File: src/rtl/ip_send.sv
// ip_send: IPv4 transmit framer.
// Emits a 20-byte IPv4 header (no options, checksum computed over 3 cycles),
// then streams the payload words with trailing-byte masking on the last word.
// Optional feature macro: IP_SEND_ID_INC_EN (identification increments per
// completed packet; otherwise the identification field is constant zero).
module ip_send #(
  parameter logic [31:0] SRC_IP      = 32'hc0a80102,
  parameter logic [7:0]  TTL         = 8'd64,
  parameter logic [15:0] MAX_PAYLOAD = 16'd1480
) (
  input  logic        clk,
  input  logic        reset,
  input  logic        tx_start,
  input  logic [15:0] tx_len,
  input  logic [7:0]  tx_proto,
  input  logic [31:0] tx_dst_ip,
  output logic        tx_busy,
  output logic        len_err,
  input  logic        pl_valid,
  input  logic [31:0] pl_data,
  output logic        pl_ready,
  output logic        ip_valid_out,
  output logic [31:0] ip_data_out,
  output logic        ip_last_out
);

  typedef enum logic [1:0] {IDLE, CSUM, HDR, DATA} state_t;

  state_t      state, state_nx;
  logic [2:0]  cnt;
  logic [15:0] total_len;
  logic [15:0] rem;
  logic [15:0] id;
  logic [15:0] csum_acc;
  logic [15:0] csum;
  logic [7:0]  proto;
  logic [31:0] dst;
  logic [1:0]  tail;
  logic [31:0] pl_reg;
  logic        pl_reg_valid;
  logic        pl_reg_last;
  logic        len_err_r;

  logic        len_ok;
  logic        start_ok;
  logic        start_bad;
  logic        accept;
  logic        last_out;

  // One's-complement add: 17-bit sum folded back with end-around carry
  function automatic logic [15:0] add1c(input logic [15:0] a, input logic [15:0] b);
    logic [16:0] s;
    s = {1'b0, a} + {1'b0, b};
    return s[15:0] + {15'd0, s[16]};
  endfunction

  // Zero the bytes beyond the packet length in the final payload word
  function automatic logic [31:0] mask_tail(input logic [31:0] w, input logic [1:0] t);
    logic [31:0] m;
    case (t)
      2'd1:    m = 32'hff00_0000;
      2'd2:    m = 32'hffff_0000;
      2'd3:    m = 32'hffff_ff00;
      default: m = 32'hffff_ffff;
    endcase
    return w & m;
  endfunction

  assign len_ok    = (tx_len != 16'd0) && (tx_len <= MAX_PAYLOAD);
  assign start_ok  = tx_start && (state == IDLE) && len_ok;
  assign start_bad = tx_start && (state == IDLE) && !len_ok;
  assign accept    = pl_valid && pl_ready;
  assign last_out  = (state == DATA) && pl_reg_valid && pl_reg_last;

  // State register
  always_ff @(posedge clk) begin
    if (reset) state <= IDLE;
    else       state <= state_nx;
  end

  // Next-state logic
  always_comb begin
    state_nx = state;
    case (state)
      IDLE: if (start_ok)      state_nx = CSUM;
      CSUM: if (cnt == 3'd2)   state_nx = HDR;
      HDR:  if (cnt == 3'd4)   state_nx = DATA;
      DATA: if (last_out)      state_nx = IDLE;
      default:                 state_nx = IDLE;
    endcase
  end

  // Per-state cycle counter, restarted on every state change
  always_ff @(posedge clk) begin
    if (reset || state == IDLE || state_nx != state) cnt <= '0;
    else                                             cnt <= cnt + 3'd1;
  end

  // Packet datapath: request latch, checksum pipeline, payload register, id
  always_ff @(posedge clk) begin
    if (reset) begin
      total_len    <= '0;
      rem          <= '0;
      id           <= '0;
      csum_acc     <= '0;
      csum         <= '0;
      proto        <= '0;
      dst          <= '0;
      tail         <= '0;
      pl_reg       <= '0;
      pl_reg_valid <= 1'b0;
      pl_reg_last  <= 1'b0;
      len_err_r    <= 1'b0;
    end else begin
      len_err_r    <= start_bad;
      pl_reg_valid <= 1'b0;
      pl_reg_last  <= 1'b0;
      if (start_ok) begin
        total_len <= tx_len + 16'd20;
        rem       <= 16'(tx_len + 16'd3) >> 2;
        tail      <= tx_len[1:0];
        proto     <= tx_proto;
        dst       <= tx_dst_ip;
      end
      // Header checksum spread over the three CSUM cycles, 3-4 halfwords each
      if (state == CSUM) begin
        case (cnt)
          3'd0: csum_acc <= add1c(add1c(add1c(16'h4500, total_len), id), 16'h4000);
          3'd1: csum_acc <= add1c(add1c(add1c(csum_acc, {TTL, proto}), 16'h0000),
                                  SRC_IP[31:16]);
          3'd2: csum     <= ~add1c(add1c(add1c(csum_acc, SRC_IP[15:0]), dst[31:16]),
                                   dst[15:0]);
          default: ;
        endcase
      end
      if (accept) begin
        pl_reg_valid <= 1'b1;
        pl_reg_last  <= (rem == 16'd1);
        pl_reg       <= (rem == 16'd1) ? mask_tail(pl_data, tail) : pl_data;
        rem          <= rem - 16'd1;
      end
`ifdef IP_SEND_ID_INC_EN
      if (last_out) id <= id + 16'd1;
`endif
    end
  end

  // Output decode from state, header counter and payload register
  always_comb begin
    tx_busy      = (state != IDLE);
    len_err      = len_err_r;
    pl_ready     = 1'b0;
    ip_valid_out = 1'b0;
    ip_data_out  = '0;
    ip_last_out  = 1'b0;
    case (state)
      HDR: begin
        ip_valid_out = 1'b1;
        case (cnt)
          3'd0:    ip_data_out = {8'h45, 8'h00, total_len};
          3'd1:    ip_data_out = {id, 16'h4000};
          3'd2:    ip_data_out = {TTL, proto, csum};
          3'd3:    ip_data_out = SRC_IP;
          3'd4:    ip_data_out = dst;
          default: ip_data_out = '0;
        endcase
      end
      DATA: begin
        pl_ready     = (rem != 16'd0);
        ip_valid_out = pl_reg_valid;
        ip_data_out  = pl_reg;
        ip_last_out  = pl_reg_valid && pl_reg_last;
      end
      default: ;
    endcase
  end

endmodule
File: config.mk
export PLATFORM = asap7
export DESIGN_NAME = ip_send
export DESIGN_NICKNAME = d
export VERILOG_FILES = /design/src/rtl/ip_send.sv
export SDC_FILE = /design/constraint.sdc
export NUM_CORES = 1
export LEC_CHECK = 0
export BUFFER_PORTS_ARGS = -buffer_cell BUFx2_ASAP7_75t_R
export CAP_MARGIN = 20
export CORE_UTILIZATION = 37
export CORNER = BC
export DETAILED_ROUTE_END_ITERATION = 6
export HOLD_SLACK_MARGIN = 12.0
export PLACE_DENSITY = 0.53
export SETUP_SLACK_MARGIN = 15.0
export SKIP_LAST_GASP = 1
export SYNTH_ARGS = -nofsm -noshare
export SYNTH_HDL_FRONTEND = slang
export SYNTH_SLANG_ARGS = --single-unit
File: constraint.sdc
# times in ps, capacitances in fF
create_clock -name clk -period 870 [get_ports clk]
set_input_delay 87 -clock clk [delete_from_list [all_inputs] [get_ports clk]]
set_output_delay 87 -clock clk [all_outputs]
set_load 0.5 [all_outputs]
File: asap7_excerpts/config.mk
# Excerpt of asap7/config.mk
# The design's config.mk overrides what is set with ?=.
export DONT_USE_CELLS          = *x1p*_ASAP7* *xp*_ASAP7*
export DONT_USE_CELLS          += SDF* ICG*
export MIN_ROUTING_LAYER       ?= M2
export MIN_CLK_ROUTING_LAYER   ?= M4
export MAX_ROUTING_LAYER       ?= M7
File: asap7_excerpts/tech.lef
# Excerpt of asap7/lef/asap7_tech_1x_201209.lef
LAYER M2
  TYPE ROUTING ;
  DIRECTION HORIZONTAL ;
  WIDTH 0.018 ;
  PITCH 0.045 0.036 ;
END M2
LAYER M3
  TYPE ROUTING ;
  DIRECTION VERTICAL ;
  PITCH 0.036 ;
  WIDTH 0.018 ;
END M3
LAYER M4
  TYPE ROUTING ;
  DIRECTION HORIZONTAL ;
  PITCH 0.048 ;
  WIDTH 0.024 ;
END M4
LAYER M5
  TYPE ROUTING ;
  DIRECTION VERTICAL ;
  PITCH 0.048 ;
  WIDTH 0.024 ;
END M5
LAYER M6
  TYPE ROUTING ;
  DIRECTION HORIZONTAL ;
  PITCH 0.064 ;
  WIDTH 0.032 ;
END M6
LAYER M7
  TYPE ROUTING ;
  DIRECTION VERTICAL ;
  PITCH 0.064 ;
  WIDTH 0.032 ;
  TYPE ROUTING ;
  DIRECTION VERTICAL ;
END M7
# Excerpt of asap7/lef/asap7sc7p5t_28_R_1x_220121a.lef
SITE asap7sc7p5t
  CLASS CORE ;
  SIZE 0.054 BY 0.270 ;
END asap7sc7p5t
File: asap7_excerpts/setRC.tcl
# Excerpt of asap7/setRC.tcl
# kohm/um and fF/um, for estimates until the routed wires are extracted.
set_layer_rc -layer M2 -resistance 4.62311E-02 -capacitance 1.84542E-01
set_layer_rc -layer M3 -resistance 3.63251E-02 -capacitance 1.53955E-01
set_layer_rc -layer M4 -resistance 2.03083E-02 -capacitance 1.89434E-01
set_layer_rc -layer M5 -resistance 1.93005E-02 -capacitance 1.71593E-01
set_layer_rc -layer M6 -resistance 1.18619E-02 -capacitance 1.76146E-01
set_layer_rc -layer M7 -resistance 1.25311E-02 -capacitance 1.47030E-01
set_wire_rc -signal -resistance 3.23151E-02 -capacitance 1.73323E-01
set_wire_rc -clock -resistance 5.13971E-02 -capacitance 1.44549E-01
File: asap7_excerpts/cells.lib
/* Parts of the Liberty data used for synthesis and timing (excerpt, values as in the source).
   Cells: for some kinds of gate, the type with the most instances after synthesis (run 1). Some
   cells of the worst setup path after synthesis (run 1) are included. Some of that path's arcs have
   their delay table, with only the index points near the path's slews and loads. Where several
   tables fit an arc's edges, the slowest sets its delay; tables that set no delay on this path are
   left out. Further tables are examples, with their first few index points only. Units and nominal
   conditions, the same in each file, are given once. Other cells, attributes and tables are
   omitted. */
/* asap7/lib/NLDM/asap7sc7p5t_AO_RVT_FF_nldm_211120.lib.gz */
library (asap7sc7p5t_AO_RVT_FF_nldm_211120) {
  delay_model : table_lookup;
  capacitive_load_unit (1,ff);
  leakage_power_unit : "1pW";
  time_unit : "1ps";
  voltage_unit : "1V";
  nom_temperature : 0;
  nom_voltage : 0.77;
  operating_conditions (PVT_0P77V_0C) {
    process : 1;
    temperature : 0;
    voltage : 0.77;
  }
  lu_table_template (delay_template_7x7_x1) {
    variable_1 : input_net_transition;
    variable_2 : total_output_net_capacitance;
  }
  cell (AO211x2_ASAP7_75t_R) {
    area : 0.23328;
    pin (Y) {
      direction : output;
      function : "(A1 * A2) + (B) + (C)";
      timing () {
        related_pin : "B";
        timing_sense : positive_unate;
        timing_type : combinational;
        when : "(A1 * !A2 * !C)";
        cell_rise (delay_template_7x7_x1) {
          index_1 ("10, 20");
          index_2 ("1.44, 2.88");
          values ( \
            "18.7675, 21.3153", \
            "21.8675, 24.4026" \
          );
        }
      }
    }
    pin (A1) {
      direction : input;
      capacitance : 0.99904;
    }
    pin (A2) {
      direction : input;
      capacitance : 0.946684;
    }
    pin (B) {
      direction : input;
      capacitance : 0.903784;
    }
    pin (C) {
      direction : input;
      capacitance : 0.944065;
    }
  }
  cell (AO21x1_ASAP7_75t_R) {
    area : 0.08748;
    leakage_power () {
      value : 82.0151;
    }
    pin (Y) {
      direction : output;
      function : "(A1 * A2) + (B)";
    }
    pin (A1) {
      direction : input;
      capacitance : 0.620008;
    }
    pin (A2) {
      direction : input;
      capacitance : 0.634173;
    }
    pin (B) {
      direction : input;
      capacitance : 0.634463;
    }
  }
}
/* asap7/lib/NLDM/asap7sc7p5t_INVBUF_RVT_FF_nldm_220122.lib.gz */
library (asap7sc7p5t_INVBUF_RVT_FF_nldm_211120) {
  lu_table_template (delay_template_7x7_x1) {
    variable_1 : input_net_transition;
    variable_2 : total_output_net_capacitance;
  }
  cell (BUFx6f_ASAP7_75t_R) {
    area : 0.1458;
    pin (Y) {
      direction : output;
      function : "A";
      timing () {
        related_pin : "A";
        timing_sense : positive_unate;
        timing_type : combinational;
        cell_rise (delay_template_7x7_x1) {
          index_1 ("5, 10, 20, 40");
          index_2 ("5.76, 11.52");
          values ( \
            "12.8783, 15.8158", \
            "14.4453, 17.3573", \
            "17.0001, 19.9247", \
            "20.5212, 23.5191" \
          );
        }
      }
    }
    pin (A) {
      direction : input;
      capacitance : 1.33316;
    }
  }
  cell (INVx1_ASAP7_75t_R) {
    area : 0.04374;
    leakage_power () {
      value : 32.6162;
    }
    pin (Y) {
      direction : output;
      function : "!A";
    }
    pin (A) {
      direction : input;
      capacitance : 0.683716;
    }
  }
}
/* asap7/lib/NLDM/asap7sc7p5t_SIMPLE_RVT_FF_nldm_211120.lib.gz */
library (asap7sc7p5t_SIMPLE_RVT_FF_nldm_250407) {
  lu_table_template (delay_template_7x7) {
    variable_1 : input_net_transition;
    variable_2 : total_output_net_capacitance;
  }
  cell (FAx1_ASAP7_75t_R) {
    area : 0.20412;
    pin (CON) {
      direction : output;
      function : "(!A * !B) + (!A * !CI) + (!B * !CI)";
      timing () {
        related_pin : "CI";
        timing_sense : negative_unate;
        timing_type : combinational;
        when : "(A * !B)";
        cell_fall (delay_template_7x7) {
          index_1 ("5, 10, 20, 40, 80");
          index_2 ("2.88, 5.76");
          values ( \
            "19.9788, 31.7355", \
            "21.48, 33.2613", \
            "24.4997, 36.3204", \
            "30.4684, 42.4802", \
            "38.8998, 53.9053" \
          );
        }
      }
    }
    pin (SN) {
      direction : output;
      function : "(A * B * !CI) + (A * !B * CI) + (!A * B * CI) + (!A * !B * !CI)";
    }
    pin (A) {
      direction : input;
      capacitance : 2.04328;
    }
    pin (B) {
      direction : input;
      capacitance : 2.24198;
    }
    pin (CI) {
      direction : input;
      capacitance : 1.65129;
    }
  }
  cell (NAND2x1_ASAP7_75t_R) {
    area : 0.08748;
    cell_leakage_power : 73.0228;
    leakage_power () {
      value : 73.0228;
    }
    pin (Y) {
      direction : output;
      function : "(!A) + (!B)";
      timing () {
        related_pin : "B";
        timing_sense : negative_unate;
        timing_type : combinational;
        cell_rise (delay_template_7x7) {
          index_1 ("10, 20, 40");
          index_2 ("0.72, 1.44");
          values ( \
            "7.80387, 9.91639", \
            "10.0462, 12.84", \
            "13.3297, 16.99" \
          );
        }
      }
    }
    pin (A) {
      direction : input;
      capacitance : 1.07898;
    }
    pin (B) {
      direction : input;
      capacitance : 1.08055;
    }
  }
  cell (OR4x1_ASAP7_75t_R) {
    area : 0.10206;
    pin (Y) {
      direction : output;
      function : "(A) + (B) + (C) + (D)";
      timing () {
        related_pin : "C";
        timing_sense : positive_unate;
        timing_type : combinational;
        cell_fall (delay_template_7x7) {
          index_1 ("10, 20");
          index_2 ("0.72, 1.44, 2.88");
          values ( \
            "25.9044, 28.7735, 33.4832", \
            "27.6714, 30.5369, 35.2469" \
          );
        }
      }
    }
    pin (A) {
      direction : input;
      capacitance : 0.65693;
    }
    pin (B) {
      direction : input;
      capacitance : 0.613645;
    }
    pin (C) {
      direction : input;
      capacitance : 0.612334;
    }
    pin (D) {
      direction : input;
      capacitance : 0.630443;
    }
  }
  cell (XNOR2x2_ASAP7_75t_R) {
    area : 0.16038;
    cell_leakage_power : 154.365;
    leakage_power () {
      value : 154.365;
    }
    pin (Y) {
      direction : output;
      function : "(A * B) + (!A * !B)";
    }
    pin (A) {
      direction : input;
      capacitance : 1.08224;
    }
    pin (B) {
      direction : input;
      capacitance : 1.01434;
    }
  }
}
/* asap7/lib/NLDM/asap7sc7p5t_SEQ_RVT_FF_nldm_220123.lib */
library (asap7sc7p5t_SEQ_RVT_FF_nldm_220123) {
  power_lut_template (passive_power_template_7x1) {
    variable_1 : input_transition_time;
  }
  cell (DFFHQNx1_ASAP7_75t_R) {
    area : 0.2916;
    leakage_power () {
      value : 150.698;
    }
    pin (QN) {
      direction : output;
      function : "IQN";
    }
    pin (CLK) {
      direction : input;
      capacitance : 0.52201;
      internal_power () {
        when : "(!D * !QN)";
        fall_power (passive_power_template_7x1) {
          index_1 ("5, 10, 20");
          values ( \
            "0.729938, 0.724046, 0.718802" \
          );
        }
      }
    }
    pin (D) {
      direction : input;
      capacitance : 0.62135;
    }
    ff (IQN,IQNN) {
      clocked_on : "CLK";
      next_state : "!D";
    }
  }
}
== Cells and area after synthesis (run 1), for the excerpt's cell types ==
{| class="wikitable"
|+ Instances and area
! library cell !! number !! area of all instances (um^2)
|-
| DFFHQNx1 || 144 || 41.990
|-
| AO21x1 || 123 || 10.760
|-
| INVx1 || 120 || 5.249
|-
| XNOR2x2 || 117 || 18.764
|-
| NAND2x1 || 114 || 9.973
|-
| OR4x1 || 37 || 3.776
|-
| AO211x2 || 14 || 3.266
|-
| FAx1 || 8 || 1.633
|-
| BUFx6f || 3 || 0.437
|-
| other types (34) || 977 || 105.734
|-
| all cells || 1657 || 201.583
|}

== Cell delays on the worst setup path before layout (run 1) ==
Ideal clock, no wire load.

* Path type: register -> register
* Clock arrival at the launching flip-flop: 0.0 ps

{| class="wikitable"
|+ Arc by arc
! library cell !! timing arc !! edge in and out !! input transition (ps) !! fanout !! load (fF) !! arc delay (ps)
|-
| DFFHQNx1 || CLK->QN || rise->fall || 0.0 || 1 || 0.69 || 30.6
|-
| BUFx3 || A->Y || fall->fall || 12.7 || 7 || 5.18 || 18.4
|-
| OR4x1 || D->Y || fall->fall || 11.9 || 1 || 0.69 || 26.5
|-
| BUFx3 || A->Y || fall->fall || 10.1 || 8 || 6.60 || 18.9
|-
| OAI21x1 || A1->Y || fall->rise || 14.1 || 4 || 2.96 || 16.3
|-
| AND3x1 || B->Y || rise->rise || 24.3 || 4 || 3.47 || 28.9
|-
| XNOR2x2 || B->Y || rise->rise || 25.0 || 2 || 1.59 || 25.5
|-
| AND2x2 || B->Y || rise->rise || 9.8 || 1 || 1.65 || 16.3
|-
| FAx1 || CI->CON || rise->fall || 9.2 || 5 || 3.87 || 25.3
|-
| INVx1 || A->Y || fall->rise || 45.3 || 3 || 2.91 || 22.5
|-
| AND4x1 || D->Y || rise->rise || 27.9 || 2 || 2.00 || 28.5
|-
| AOI221x1 || A2->Y || rise->fall || 18.3 || 1 || 0.55 || 14.0
|-
| [8 not listed] || -- || -- || -- || -- || -- || --
|-
| FAx1 || CI->CON || rise->fall || 49.8 || 6 || 4.68 || 40.5
|-
| MAJx2 || B->Y || fall->fall || 58.1 || 1 || 0.65 || 32.1
|-
| OA21x2 || A2->Y || fall->fall || 7.9 || 1 || 0.44 || 16.0
|-
| OA211x2 || C->Y || fall->fall || 5.8 || 2 || 1.70 || 27.9
|-
| OR4x1 || C->Y || fall->fall || 11.9 || 2 || 1.68 || 29.9
|-
| NAND2x1 || B->Y || fall->rise || 15.1 || 1 || 1.01 || 9.9
|-
| XNOR2x2 || B->Y || rise->rise || 12.7 || 6 || 4.58 || 27.1
|-
| AND3x1 || B->Y || rise->rise || 18.0 || 3 || 2.42 || 24.8
|-
| OA211x2 || B->Y || rise->rise || 18.9 || 1 || 1.33 || 22.7
|-
| BUFx6f || A->Y || rise->rise || 10.7 || 8 || 7.48 || 15.5
|-
| AND5x2 || C->Y || rise->rise || 10.9 || 1 || 0.89 || 27.9
|-
| AO211x2 || B->Y || rise->rise || 10.9 || 1 || 0.62 || 17.6
|}

* Arrival time: 766.5 ps
* Required time: 854.9 ps
* Path slack: 88.3 ps

==> results.md, run 1 <==
- The final net count is 1801.
- The area added between synthesis and finish is 7.85%.
- The number of iterations in the first detailed-routing pass is 4.
- Static timing analysis puts the maximum clock frequency at 1220 MHz.
- The pin count of the biggest net entering global routing is 68.
- After detailed routing, the average wire length per cell comes to 3.11 um.
- For this design the ratio of total power to cell area is 3220 mW/mm2.
- Final hold analysis gives a worst-case slack of 26.1 ps.
- The share of async-settable or async-resettable flops after synthesis is 0%.
- The highest ir drop seen on vdd is 1560 uV.
- The global placer's final weighted congestion is 0.615.
- The area of the die is 642 um2.
- The post-synthesis net count is 1757.
- For this run, the total global-route usage over all layers was measured as 10.9%.
- The min-delay analysis places its worst path in the category input port to flip-flop.
- The most used flip-flop cell after synthesis is DFFHQNx1_ASAP7_75t_R.
- For the worst setup path, the data required time is 929 ps.
- Global routing consumed, on the M2 layer, 24.7% of the routing resources.
- The placement-stage cell area is 208 um2.
- The DRC violation count after routing is 0.
- The post-cts repair resize count is 0.
- After the flow finishes, the layout carries non-filler instances totaling 1886.
- Once the floorplan was initialized, standard cells occupied 37.3% of the core.
- 0 antenna diodes ended up in the layout.
- The maximum clock skew at final layout is 21.1 ps.
- The clock passes through at most 2 buffers.
- The detailed router placed 16100 vias in this run.
- The summed negative setup slack over all endpoints is 0 ps.
- The post-route minimum period is 821 ps.
- Setup repair after global routing left no endpoint under its margin.
- The final critical-path setup slack is 49.2 ps.
- The share of synthesized area occupied by flip-flops and latches is 20.8%.
- The most heavily used metal layer in global routing is M2.
- The clock network latency to the later pin of the worst-skew pair is 76 ps.
- The final global-route overflow total is 0.
- The tree built by TritonCTS fans out to 144 sinks.
- For the pin with the worst max-slew slack, the measured transition is 228 ps.
- The floorplan step set the die width to 25.3 um.
- Along the worst path, the maximum fanout reaches 12.
- The number of hold violations in the final report is 0.
- Detailed placement ended at an HPWL of 4540 um.
- The kind of start point of the critical path is a flip-flop.
- After routing the design area is 217 um2.
- The post-synthesis instance area is 202 um2.
- The fraction of final layout cells sized beyond drive strength 1 is 43.2%.
- The worst setup path is captured at a flip-flop.
- Clock-pin slew was measured on the worst setup and hold paths at 13 ps.
- Global routing used 3.08% of the available M4 tracks.
- From bottom edge to top edge, the die measures 25.3 um.
- Cells fill 40.2% of the core in the end.
- The routing usage on M3 is 22.6%.
- The number of maximum-capacitance constraint violations is 0.
- The count of pins on the block boundary is 129.
- The leakage power total is 154 nW.
- The synthesized netlist contains 43 unique library cells.
- Synthesis inferred 144 register bits.
- The flow ran to the end, and the final reports show no timing, DRC or antenna violations.
- The critical path is of the flip-flop to flip-flop type.
- In this run the core area contains 86 standard-cell rows.
- The total placed cells including tap cells is 1854.
- The setup violation total in the final timing report is 0.
- The cell count after synthesis is 1657.
- After detailed routing, the total wire length is 5860 um.
- The number of global-route vias before repair is 14297.
- The H-tree was split into 4 levels.
- For this run, the number of Yosys warnings is 1.
- The post-CTS setup buffer count is 0.
- The clock root buffer master is BUFx8_ASAP7_75t_R.
- A synthesized cell averages 0.122 um2.
- Overall power consumption after layout is estimated at 0.700 mW.
- The count of buffers added on input and output ports is 128.
- The remaining antenna violation count is 0.
- The floorplan step defined a core boundary enclosing 540 um2.
- The number of pins exceeding their max-slew limit in the final report was 0.
- The worst setup timing slack at the placement stage is 45.6 ps.
- The worst path uses 94.3% of the clock period.
- The number of hold-repair buffers added at the cts stage is 0.
- The total CTS buffers is 17.
- The first-pass GRT wire length is 8500 um.
- STA puts the critical path data arrival time at 880 ps.
- For this block, the initial DRC count from the detailed router was 375.
- The worst slew margin relative to its limit is 28.9%.
- TritonCTS built the clock tree.
- The number of vias per cell after detailed routing is 8.54.
where the power goes:
group	internal [mW]	switching, mW
registers	0.252	0.00308
logic	0.0282	0.0288
clock network	0.239	0.149
cell usage after synthesis (32+ instances only):
library cell / count / area (um2)
OAI21x1_ASAP7_75t_R: 32 / 3.73
NAND2x1_ASAP7_75t_R: 114 / 9.97
AND3x1_ASAP7_75t_R: 67 / 5.86
XNOR2x2_ASAP7_75t_R: 117 / 18.8
AND2x2_ASAP7_75t_R: 109 / 9.54
OA211x2_ASAP7_75t_R: 109 / 12.7
NOR2x1_ASAP7_75t_R: 58 / 5.07
AO21x1_ASAP7_75t_R: 123 / 10.8
DFFHQNx1_ASAP7_75t_R: 144 / 42.0
OR4x1_ASAP7_75t_R: 37 / 3.78
XOR2x2_ASAP7_75t_R: 37 / 5.93
OR2x2_ASAP7_75t_R: 50 / 4.37
BUFx2_ASAP7_75t_R: 103 / 7.51
OA21x2_ASAP7_75t_R: 67 / 6.84
INVx1_ASAP7_75t_R: 120 / 5.25
OR3x1_ASAP7_75t_R: 79 / 6.91
worst max-delay path, stage by stage, from the launching register on:
cell	delay, ps
DFFHQNx1_ASAP7_75t_R	60
OR4x2_ASAP7_75t_R	50
NOR2x1_ASAP7_75t_R	19
AND3x1_ASAP7_75t_R	30
XNOR2x2_ASAP7_75t_R	26
AND2x2_ASAP7_75t_R	17
FAx1_ASAP7_75t_R	27
INVx1_ASAP7_75t_R	24
AND4x1_ASAP7_75t_R	29
AOI221x1_ASAP7_75t_R	15
AND5x1_ASAP7_75t_R	28
AOI21x1_ASAP7_75t_R	16
AO211x2_ASAP7_75t_R	34
AOI211x1_ASAP7_75t_R	49
OA21x2_ASAP7_75t_R	33
OR2x2_ASAP7_75t_R	19
FAx1_ASAP7_75t_R	29
FAx1_ASAP7_75t_R	45
MAJx2_ASAP7_75t_R	34
OA21x2_ASAP7_75t_R	16
OA211x2_ASAP7_75t_R	28
OR4x1_ASAP7_75t_R	31
AND3x1_ASAP7_75t_R	22
OR5x1_ASAP7_75t_R	42
NAND2x1_ASAP7_75t_R	16
XOR2x2_ASAP7_75t_R	23
OR5x1_ASAP7_75t_R	35
AO31x2_ASAP7_75t_R	14
kinds of logic after synthesis:
logic type,count (synthesis),synth area share [%]
buffers and inverters,235,6.95
XOR/XNOR,155,12.3
flip-flops,144,20.8
adder cells (fa/ha/maj),24,1.85
AO/OA/AOI/OAI,500,30.1
AND/OR/NAND/NOR,599,27.9
layout make-up:
cell class              count  area [um2]
inverters                 120        5.26
well taps                 172        5.02
clock buffers              20        6.62
clock inverters            12        2.49
flip-flops and latches    144        42.0
repair buffers            140        10.4
multi-input cells        1278         146
fillers                  2689         323
layer usage:
| metal | wire [um] | vias to the layer above |
|---|---|---|
| M1 | - | 6038 |
| M2 | 2310 | 8959 |
| M3 | 2940 | 957 |
| M4 | 477 | 146 |
| M5 | 131 | 0 |
| M6 | 0 | 0 |
| M7 | 0 | - |
final timing paths:
path	startpoint	to	slack [ps]	cells past startpoint
setup / recovery	csum_acc[10]$_SDFFE_PP0P_	csum[15]$_SDFFE_PP0P_	49	27
hold / removal	pl_valid	pl_reg_valid$_SDFF_PP0_	26	2
setup reg to reg	csum_acc[10]$_SDFFE_PP0P_	csum[15]$_SDFFE_PP0P_	49	27
hold reg to reg	csum[0]$_SDFFE_PP0P_	csum[0]$_SDFFE_PP0P_	41	1
layout by cell type, fill, tap and decap left out, types with 50 or more instances in the layout:
cell                  count
DFFHQNx1_ASAP7_75t_R    144
AND3x1_ASAP7_75t_R       67
AND2x2_ASAP7_75t_R      109
NAND2x1_ASAP7_75t_R     113
AO21x1_ASAP7_75t_R      123
OA21x2_ASAP7_75t_R       67
BUFx2_ASAP7_75t_R       128
NOR2x1_ASAP7_75t_R       58
OR2x2_ASAP7_75t_R        50
INVx1_ASAP7_75t_R       119
XNOR2x2_ASAP7_75t_R     117
OA211x2_ASAP7_75t_R     109
OR3x1_ASAP7_75t_R        79
No activity file was read; power rests on OpenSTA's default activity.
==> run 2, diff against run 1 <==
- ABC_AREA: not set -> 1
- CORE_UTILIZATION: 37 -> 41
- PLACE_DENSITY: 0.53 -> 0.57
==> run 2 against run 1 <==
First-iteration DRC count is 48% lower; highest routed layer unchanged; non-clock buffer count is 9 lower; critical path type unchanged; worst setup slack better by 120 ps; sequential cell count stayed put; die area is 8.0% lower; largest cell class unchanged; critical endpoint is now csum[12]$_SDFFE_PP0P_; largest power group unchanged.
==> results.md, run 2 <==
- The final critical-path share of the clock period is 80.6%.
- Counting every sink on the clock net gives 144.
- Once the clock tree was built, the setup fixing pass inserted 0 buffers.
- The repair_antennas step left the layout with diodes totalling 0.
- The die is 24.3 um tall.
- Global routing consumed, over all layers together, 11.1% of the routing resources.
- The maximum fanout encountered on the critical timing path is 9.
- Synthesis produced a netlist whose cell count is 1787.
- The initial core utilization is 41.4%.
- The first global-routing pass estimated 7990 um of wire.
- In this design, the stage delay of the slowest critical-path cell is 72 ps.
- Max-cap violations in this run came to 0.
- Cells with a size suffix above 1 make up 28.9% of the layout.
- The pin count of the biggest net entering global routing is 60.
- The worst setup timing slack at the placement stage is 173 ps.
- In the final design database the tool counted 1970 nets.
- The worst setup path is launched from a flip-flop.
- The flow ran to the end, and the final reports show no timing, DRC or antenna violations.
- The final design instance area without fill is 221 um2.
- The cell sitting at the root of the clock tree is a BUFx8_ASAP7_75t_R.
- The transition time of the tightest slew-check pin is 185 ps.
- Hold repair after CTS inserted 0 buffers.
- The number of pins exceeding their max-slew limit in the final report is 0.
- The HPWL after detailed placement is 4320 um.
- The pre-antenna-repair detailed-routing pass consisted of 4 iterations.
- Dividing the detail-routed wire length by the instance count gives 2.62 um.
- Cells fill 44.9% of the core in the end.
- The clock network latency to the later pin of the worst-skew pair is 63 ps.
- Synthesis inferred 144 register bits.
- The post-synthesis net count is 1887.
- The placed instances occupy a cell area of 213 um2.
- In this run the deepest clock path goes through 2 buffers.
- The congestion estimate from routability-driven global placement came to 0.602.
- The area added between synthesis and finish is 8.36%.
- The floorplan step defined a core boundary enclosing 493 um2.
- In the routed design, unresolved DRC markers number 0.
- The post-cts repair resize count is 0.
- Synthesis instantiated 43 different standard cells from the library.
- TritonCTS built the clock tree.
- The cell repeated most along the worst path is NOR2x1_ASAP7_75t_R.
- The post-synthesis instance area is 204 um2.
- The upper clock frequency limit is 1430 MHz.
- The nature of the critical path endpoint is a flip-flop.
- The number of global-route vias before repair came to 14322.
- In this run the horizontal extent of the chip is 24.3 um.
- The area of the die is 591 um2.
- Dividing the detail-routed via count by the number of cells gives 7.66.
- The detail route stage leaves a number of antenna-violating nets equal to 0.
- Among all cell types in the netlist, the one instantiated most often is INVx1_ASAP7_75t_R.
- The worst path in the final design needs a cycle of 701 ps, including I/O delays and setup.
- The clock tree synthesis step divided the H-tree into 4 levels.
- For the worst setup path, the data required time is 917 ps.
- The share of synthesized area occupied by flip-flops and latches is 20.6%.
- The clock-pin slew on the worst setup and hold paths is 12 ps.
- The number of hold violations in the final report is 0.
- Measured against its own limit, the worst slew margin works out to 42.3%.
- Buffers placed on the I/O ports in this run total 128.
- Clock skew on the completed layout was measured at 6.13 ps.
- Setup repair after global routing left no endpoint under its margin.
- The worst slack on hold paths is 38.0 ps.
- A synthesized cell averages 0.114 um2.
- The first routing iteration left 194 violations.
- Counting instances in the post-synthesis netlist gives the leading cell types as INVx1_ASAP7_75t_R (290), NOR2x1_ASAP7_75t_R (185), NAND2x1_ASAP7_75t_R (154).
- By area the synthesized netlist is led by DFFHQNx1_ASAP7_75t_R (21%), XOR2x2_ASAP7_75t_R (8.5%), NOR2x1_ASAP7_75t_R (7.9%).
- The highest ir drop seen on vdd is 1610 uV.
- The aggregate routed wire length is 5370 um.
- The most common library cell in the layout ignoring fill and taps is INVx1_ASAP7_75t_R.
- The floorplan has 82 rows.
- The via count is 15685.
- The path category of the worst min-delay check is input port to flip-flop.
- The final global-route overflow total is 0.
- Across all setup checks in the final design, the least slack found is 169 ps.
- The power density relative to cell area is 2980 mW/mm2.
- The synthesis warning total is 1.
- After synthesis, the largest area contributor takes up 20.6% of total cell area.
- The leakage power total is 148 nW.
- The critical path in this run is classified as flip-flop to flip-flop.
- The slowest stage of the critical path is the DFFHQNx1_ASAP7_75t_R cell.
- The cell type with the highest aggregate area in the netlist is DFFHQNx1_ASAP7_75t_R.
- Among all flip-flop cells after synthesis, the most frequent one is DFFHQNx1_ASAP7_75t_R.
- The top cell types in the final layout, fill and taps aside, are INVx1_ASAP7_75t_R (288), NOR2x1_ASAP7_75t_R (185), NAND2x1_ASAP7_75t_R (154).
- The count of pins on the block boundary is 129.
- Setup violations remaining at the end of the flow were counted as 0.
- Adding up every negative setup slack in the final design gives 0 ps.
- For this run, asynchronously set or reset flops after synthesis account for 0%.
- Data arrives at the worst endpoint at 748 ps.
- The total CTS buffers is 17.
==> run 2: cell count changes after synthesis, moves of 43 or more <==
cell | previous run | this run
NOR2x1_ASAP7_75t_R | 58 | 185
BUFx2_ASAP7_75t_R | 103 | 60
XOR2x2_ASAP7_75t_R | 37 | 108
OA211x2_ASAP7_75t_R | 109 | 18
OA21x2_ASAP7_75t_R | 67 | 133
OAI21x1_ASAP7_75t_R | 32 | 95
XNOR2x2_ASAP7_75t_R | 117 | 12
OR3x1_ASAP7_75t_R | 79 | 3
INVx1_ASAP7_75t_R | 120 | 290
AND2x2_ASAP7_75t_R | 109 | 66
AOI21x1_ASAP7_75t_R | 26 | 112
OR2x2_ASAP7_75t_R | 50 | 6
==> run 2: kinds of logic after synthesis <==
logic type	synth area share, %
simple gates	30.1
xor+xnor	9.61
fa+ha+maj	0.865
flops	20.6
buf+inv	9.11
compound gates	29.8
==> run 2: path summary, 6_finish.rpt <==
check,start,end,slack (ps),depth (start not counted)
worst min register to register,pl_reg[5]$_SDFFE_PP0P_,pl_reg[5]$_SDFFE_PP0P_,43,2
worst min-delay path,pl_data[8],pl_reg[8]$_SDFFE_PP0P_,38,2
worst max-delay path,csum_acc[2]$_SDFFE_PP0P_,csum[12]$_SDFFE_PP0P_,169,30
worst max register to register,csum_acc[2]$_SDFFE_PP0P_,csum[12]$_SDFFE_PP0P_,169,30
==> run 2: area by class of cell <==
| cell class | instances | area [um2] |
|---|---|---|
| multi-input cells | 1275 | 143 |
| flip-flops and latches | 144 | 42.0 |
| fillers | 2594 | 272 |
| inverters | 301 | 13.4 |
| repair buffers | 131 | 9.59 |
| clock inverters | 12 | 1.81 |
| well taps | 164 | 4.78 |
| clock buffers | 20 | 6.05 |
==> run 2: critical path, delay by kind of cell (launching register included) <==
kind	cells	cell delay, ps
XOR/XNOR	3	93
flip-flops	1	72
buffers and inverters	4	73
AND/OR/NAND/NOR	15	258
AO/OA/AOI/OAI	6	118
adder cells (fa/ha/maj)	2	61
==> run 2: per-stage QoR <==
stage               power, mW  std cells
floorplan               0.305       1787
global placement        0.320       2015
detailed placement      0.320       2015
CTS                     0.663       2047
global route            0.673       2047
finish                  0.658       2047
==> run 2: routing by layer <==
layer | GRT usage (%) | wire [um] | up-vias
M1 | - | - | 6075
M2 | 26.1 | 2180 | 8783
M3 | 22.1 | 2590 | 727
M4 | 3.36 | 476 | 100
M5 | 2.11 | 118 | 0
M6 | 0 | 0 | 0
M7 | 0 | 0 | -
==> run 2: report_power, final <==
group	total (mW)	switching [mW]	internal, mW
registers	0.255	0.00214	0.253
clock network	0.346	0.135	0.210
logic	0.0574	0.0326	0.0247
==> run 3, diff against run 2 <==
- clock period: 870 -> 730 ps (I/O delays scaled with it)
==> run 3 against run 2 <==
The flow now finishes with violations (slew limit); sequential share of layout area shrank 0.067 points; global-route usage grew 0.072 points; count of clock-buffer cells in the layout grew 1; cell count grew 0.39%; non-clock buffer count grew 8; register-to-register slack lost 120 ps; clock power grew 17%; total power grew 18%; hold slack lost 19 ps; critical endpoint is now csum[11]$_SDFFE_PP0P_; highest routed layer unchanged.
==> results.md, run 3 (same netlist as run 2, synthesis figures left out) <==
- The flow ran to the end, but the final reports show violations.
- The final reports fail on slew limit.
- No sink is reached through more buffers than the 2 on the longest clock path.
- CTS placed an instance of BUFx8_ASAP7_75t_R at the clock tree root.
- In this run, the number of DRC markers left after iteration 0 of detailed routing was 298.
- The final net count is 1978.
- The arrival time at the worst endpoint is 726 ps.
- The post-route minimum period is 679 ps.
- The pin count of the biggest net entering global routing is 74.
- The number of iterations in the first detailed-routing pass is 4.
- In this run the remaining antenna-violating nets after routing total 0.
- For the worst-skew pair, the clock arrives at the later sink with an insertion delay of 68 ps.
- The x dimension of the die is 24.3 um.
- The count of pins on the block boundary is 129.
- The reported net switching power is 0.202 mW.
- Of the total power, combinational logic draws 8.9%.
- The slowest stage of the critical path is the DFFHQNx1_ASAP7_75t_R cell.
- The initial utilization of the core area, before any placement, comes to 41.4%.
- Together, buffers and inverters on the worst path number 4.
- The total CTS buffers is 17.
- The number of hold violations in the final report is 0.
- Dividing the final minimum period by the clock period gives 93.0%.
- The post-cts repair resize count is 0.
- The core region is 493 um2.
- The post-route netlist has 29.2% of its cells at a drive strength greater than 1.
- The depth of the CTS H-tree is 4.
- The tool flagged a number of max-cap violations equal to 0.
- The library cell used most frequently in the layout, excluding fill and tap cells, is INVx1_ASAP7_75t_R.
- The power density relative to cell area is 3510 mW/mm2.
- The number of pins exceeding their max-slew limit in the final report is 7.
- The area added between synthesis and finish is 8.74%.
- The summed negative setup slack over all endpoints is 0 ps.
- The clock-pin slew on the worst setup and hold paths is 11 ps.
- The required arrival time at the worst endpoint is 776 ps.
- The transition time of the tightest slew-check pin is 321 ps.
- The leakage power total is 150 nW.
- Setup repair after global routing left no endpoint under its margin.
- The all-layer global routing usage is 11.1%.
- The kind of start point of the critical path is a flip-flop.
- The DRC violation count after routing is 0.
- The count of inserted antenna diode cells is 0.
- The worst pin sits at a relative slew slack of -0.445%.
- The overall power after layout is 0.778 mW.
- The worst-case IR drop observed on VDD is 2190 uV.
- The worst setup path is captured at a flip-flop.
- Input and output buffers added on the ports amount to 128.
- Detailed placement ended at an HPWL of 4320 um.
- The congestion estimate from routability-driven global placement came to 0.602.
- For this run the aggregate overflow at the end of global routing stands at 0.
- Per report_power, the clock group accounts for 52.2% of the total.
- Derived from the worst setup path, the maximum achievable clock frequency is 1470 MHz.
- The initialized floorplan defines 82 standard-cell rows.
- Leaving out fill and tap cells, the most frequent cells in the layout are INVx1_ASAP7_75t_R (288), NOR2x1_ASAP7_75t_R (185), NAND2x1_ASAP7_75t_R (154).
- Setup violations remaining at the end of the flow were counted as 0.
- For this design, the sink count on the clock tree is 144.
- Wires add up to 5410 um.
- TritonCTS built the clock tree.
- Across all layers, the routed design uses 15748 vias.
- The first-pass GRT wire length is 8010 um.
- The floorplan step set the die height to 24.3 um.
- The internal power of the cells totals 0.577 mW.
- The largest single stage delay on the critical path is 53 ps.
- On the final layout, the worst clock skew is 13.5 ps.
- The routed length per placed instance is 2.63 um.
- Of the total power, the share spent switching nets is 25.9%.
- In the routed layout, each cell is associated on average with a via count of 7.66.
- The power share of the sequential group is 39.0%.
- Broken down by cell family, the worst path's largest delay share belongs to simple AND/OR/NAND/NOR gates.
- In this run the worst hold path is classified as input port to flip-flop.
- The number of global-route vias before repair is 14082.
- The area of the die is 591 um2.
- The worst setup path category is flip-flop to flip-flop.
- Along the worst path, the maximum fanout reaches 6.
run 3: layout make-up:
class,instances,area [um2]
repair buffers,139,10.3
clock buffers,21,5.96
flip-flops and latches,144,42.0
multi-input cells,1275,143
clock inverters,11,1.98
inverters,301,13.4
well taps,164,4.78
fillers,2586,271
run 3: path summary, 6_finish.rpt:
path	cells after the start	endpoint	slack, ps	start
worst min-delay path	2	pl_reg[29]$_SDFFE_PP0P_	19	pl_data[29]
worst max register to register	29	csum[11]$_SDFFE_PP0P_	51	csum_acc[11]$_SDFFE_PP0P_
worst max-delay path	29	csum[11]$_SDFFE_PP0P_	51	csum_acc[11]$_SDFFE_PP0P_
worst min register to register	2	pl_reg[21]$_SDFFE_PP0P_	43	pl_reg[21]$_SDFFE_PP0P_
run 3: stage by stage:
step / setup WS [ps] / hold slack, ps / instance area (um2) / std cells / util (%)
2_1_floorplan: 92.9 / 40.6 / 204 / 1787 / -
3_3_place_gp: 59.6 / 41.9 / 214 / 2020 / 43.4
3_5_place_dp: 46.6 / 42.2 / 214 / 2020 / 43.4
4_1_cts: 42.5 / 17.4 / 222 / 2052 / 45.0
5_1_grt: 23.2 / 14.6 / 222 / 2055 / 45.0
6_report: 50.9 / 19.0 / 222 / 2055 / 45.0
run 3: per-layer routing:
layer	up-vias	wire, um	global-route usage [%]
M2	8793	2270	27.2
M4	100	438	2.68
M5	0	97	1.99
M3	767	2610	22.1
M6	0	0	0
M7	-	0	0
M1	6088	-	-
run 3: power groups by stage:
stage	Sequential [mW]	Clock, mW	Combinational, mW
2_1_floorplan	0.312	0	0.0520
5_1_grt	0.303	0.422	0.0721
3_5_place_dp	0.312	0	0.0689
4_1_cts	0.303	0.410	0.0692
6_report	0.303	0.406	0.0691
3_3_place_gp	0.312	0	0.0689
run 3: timing repair:
action	in CTS	in global routing
setup buffers	0	3
hold buffers	0	0
setup endpoints to repair	0	7
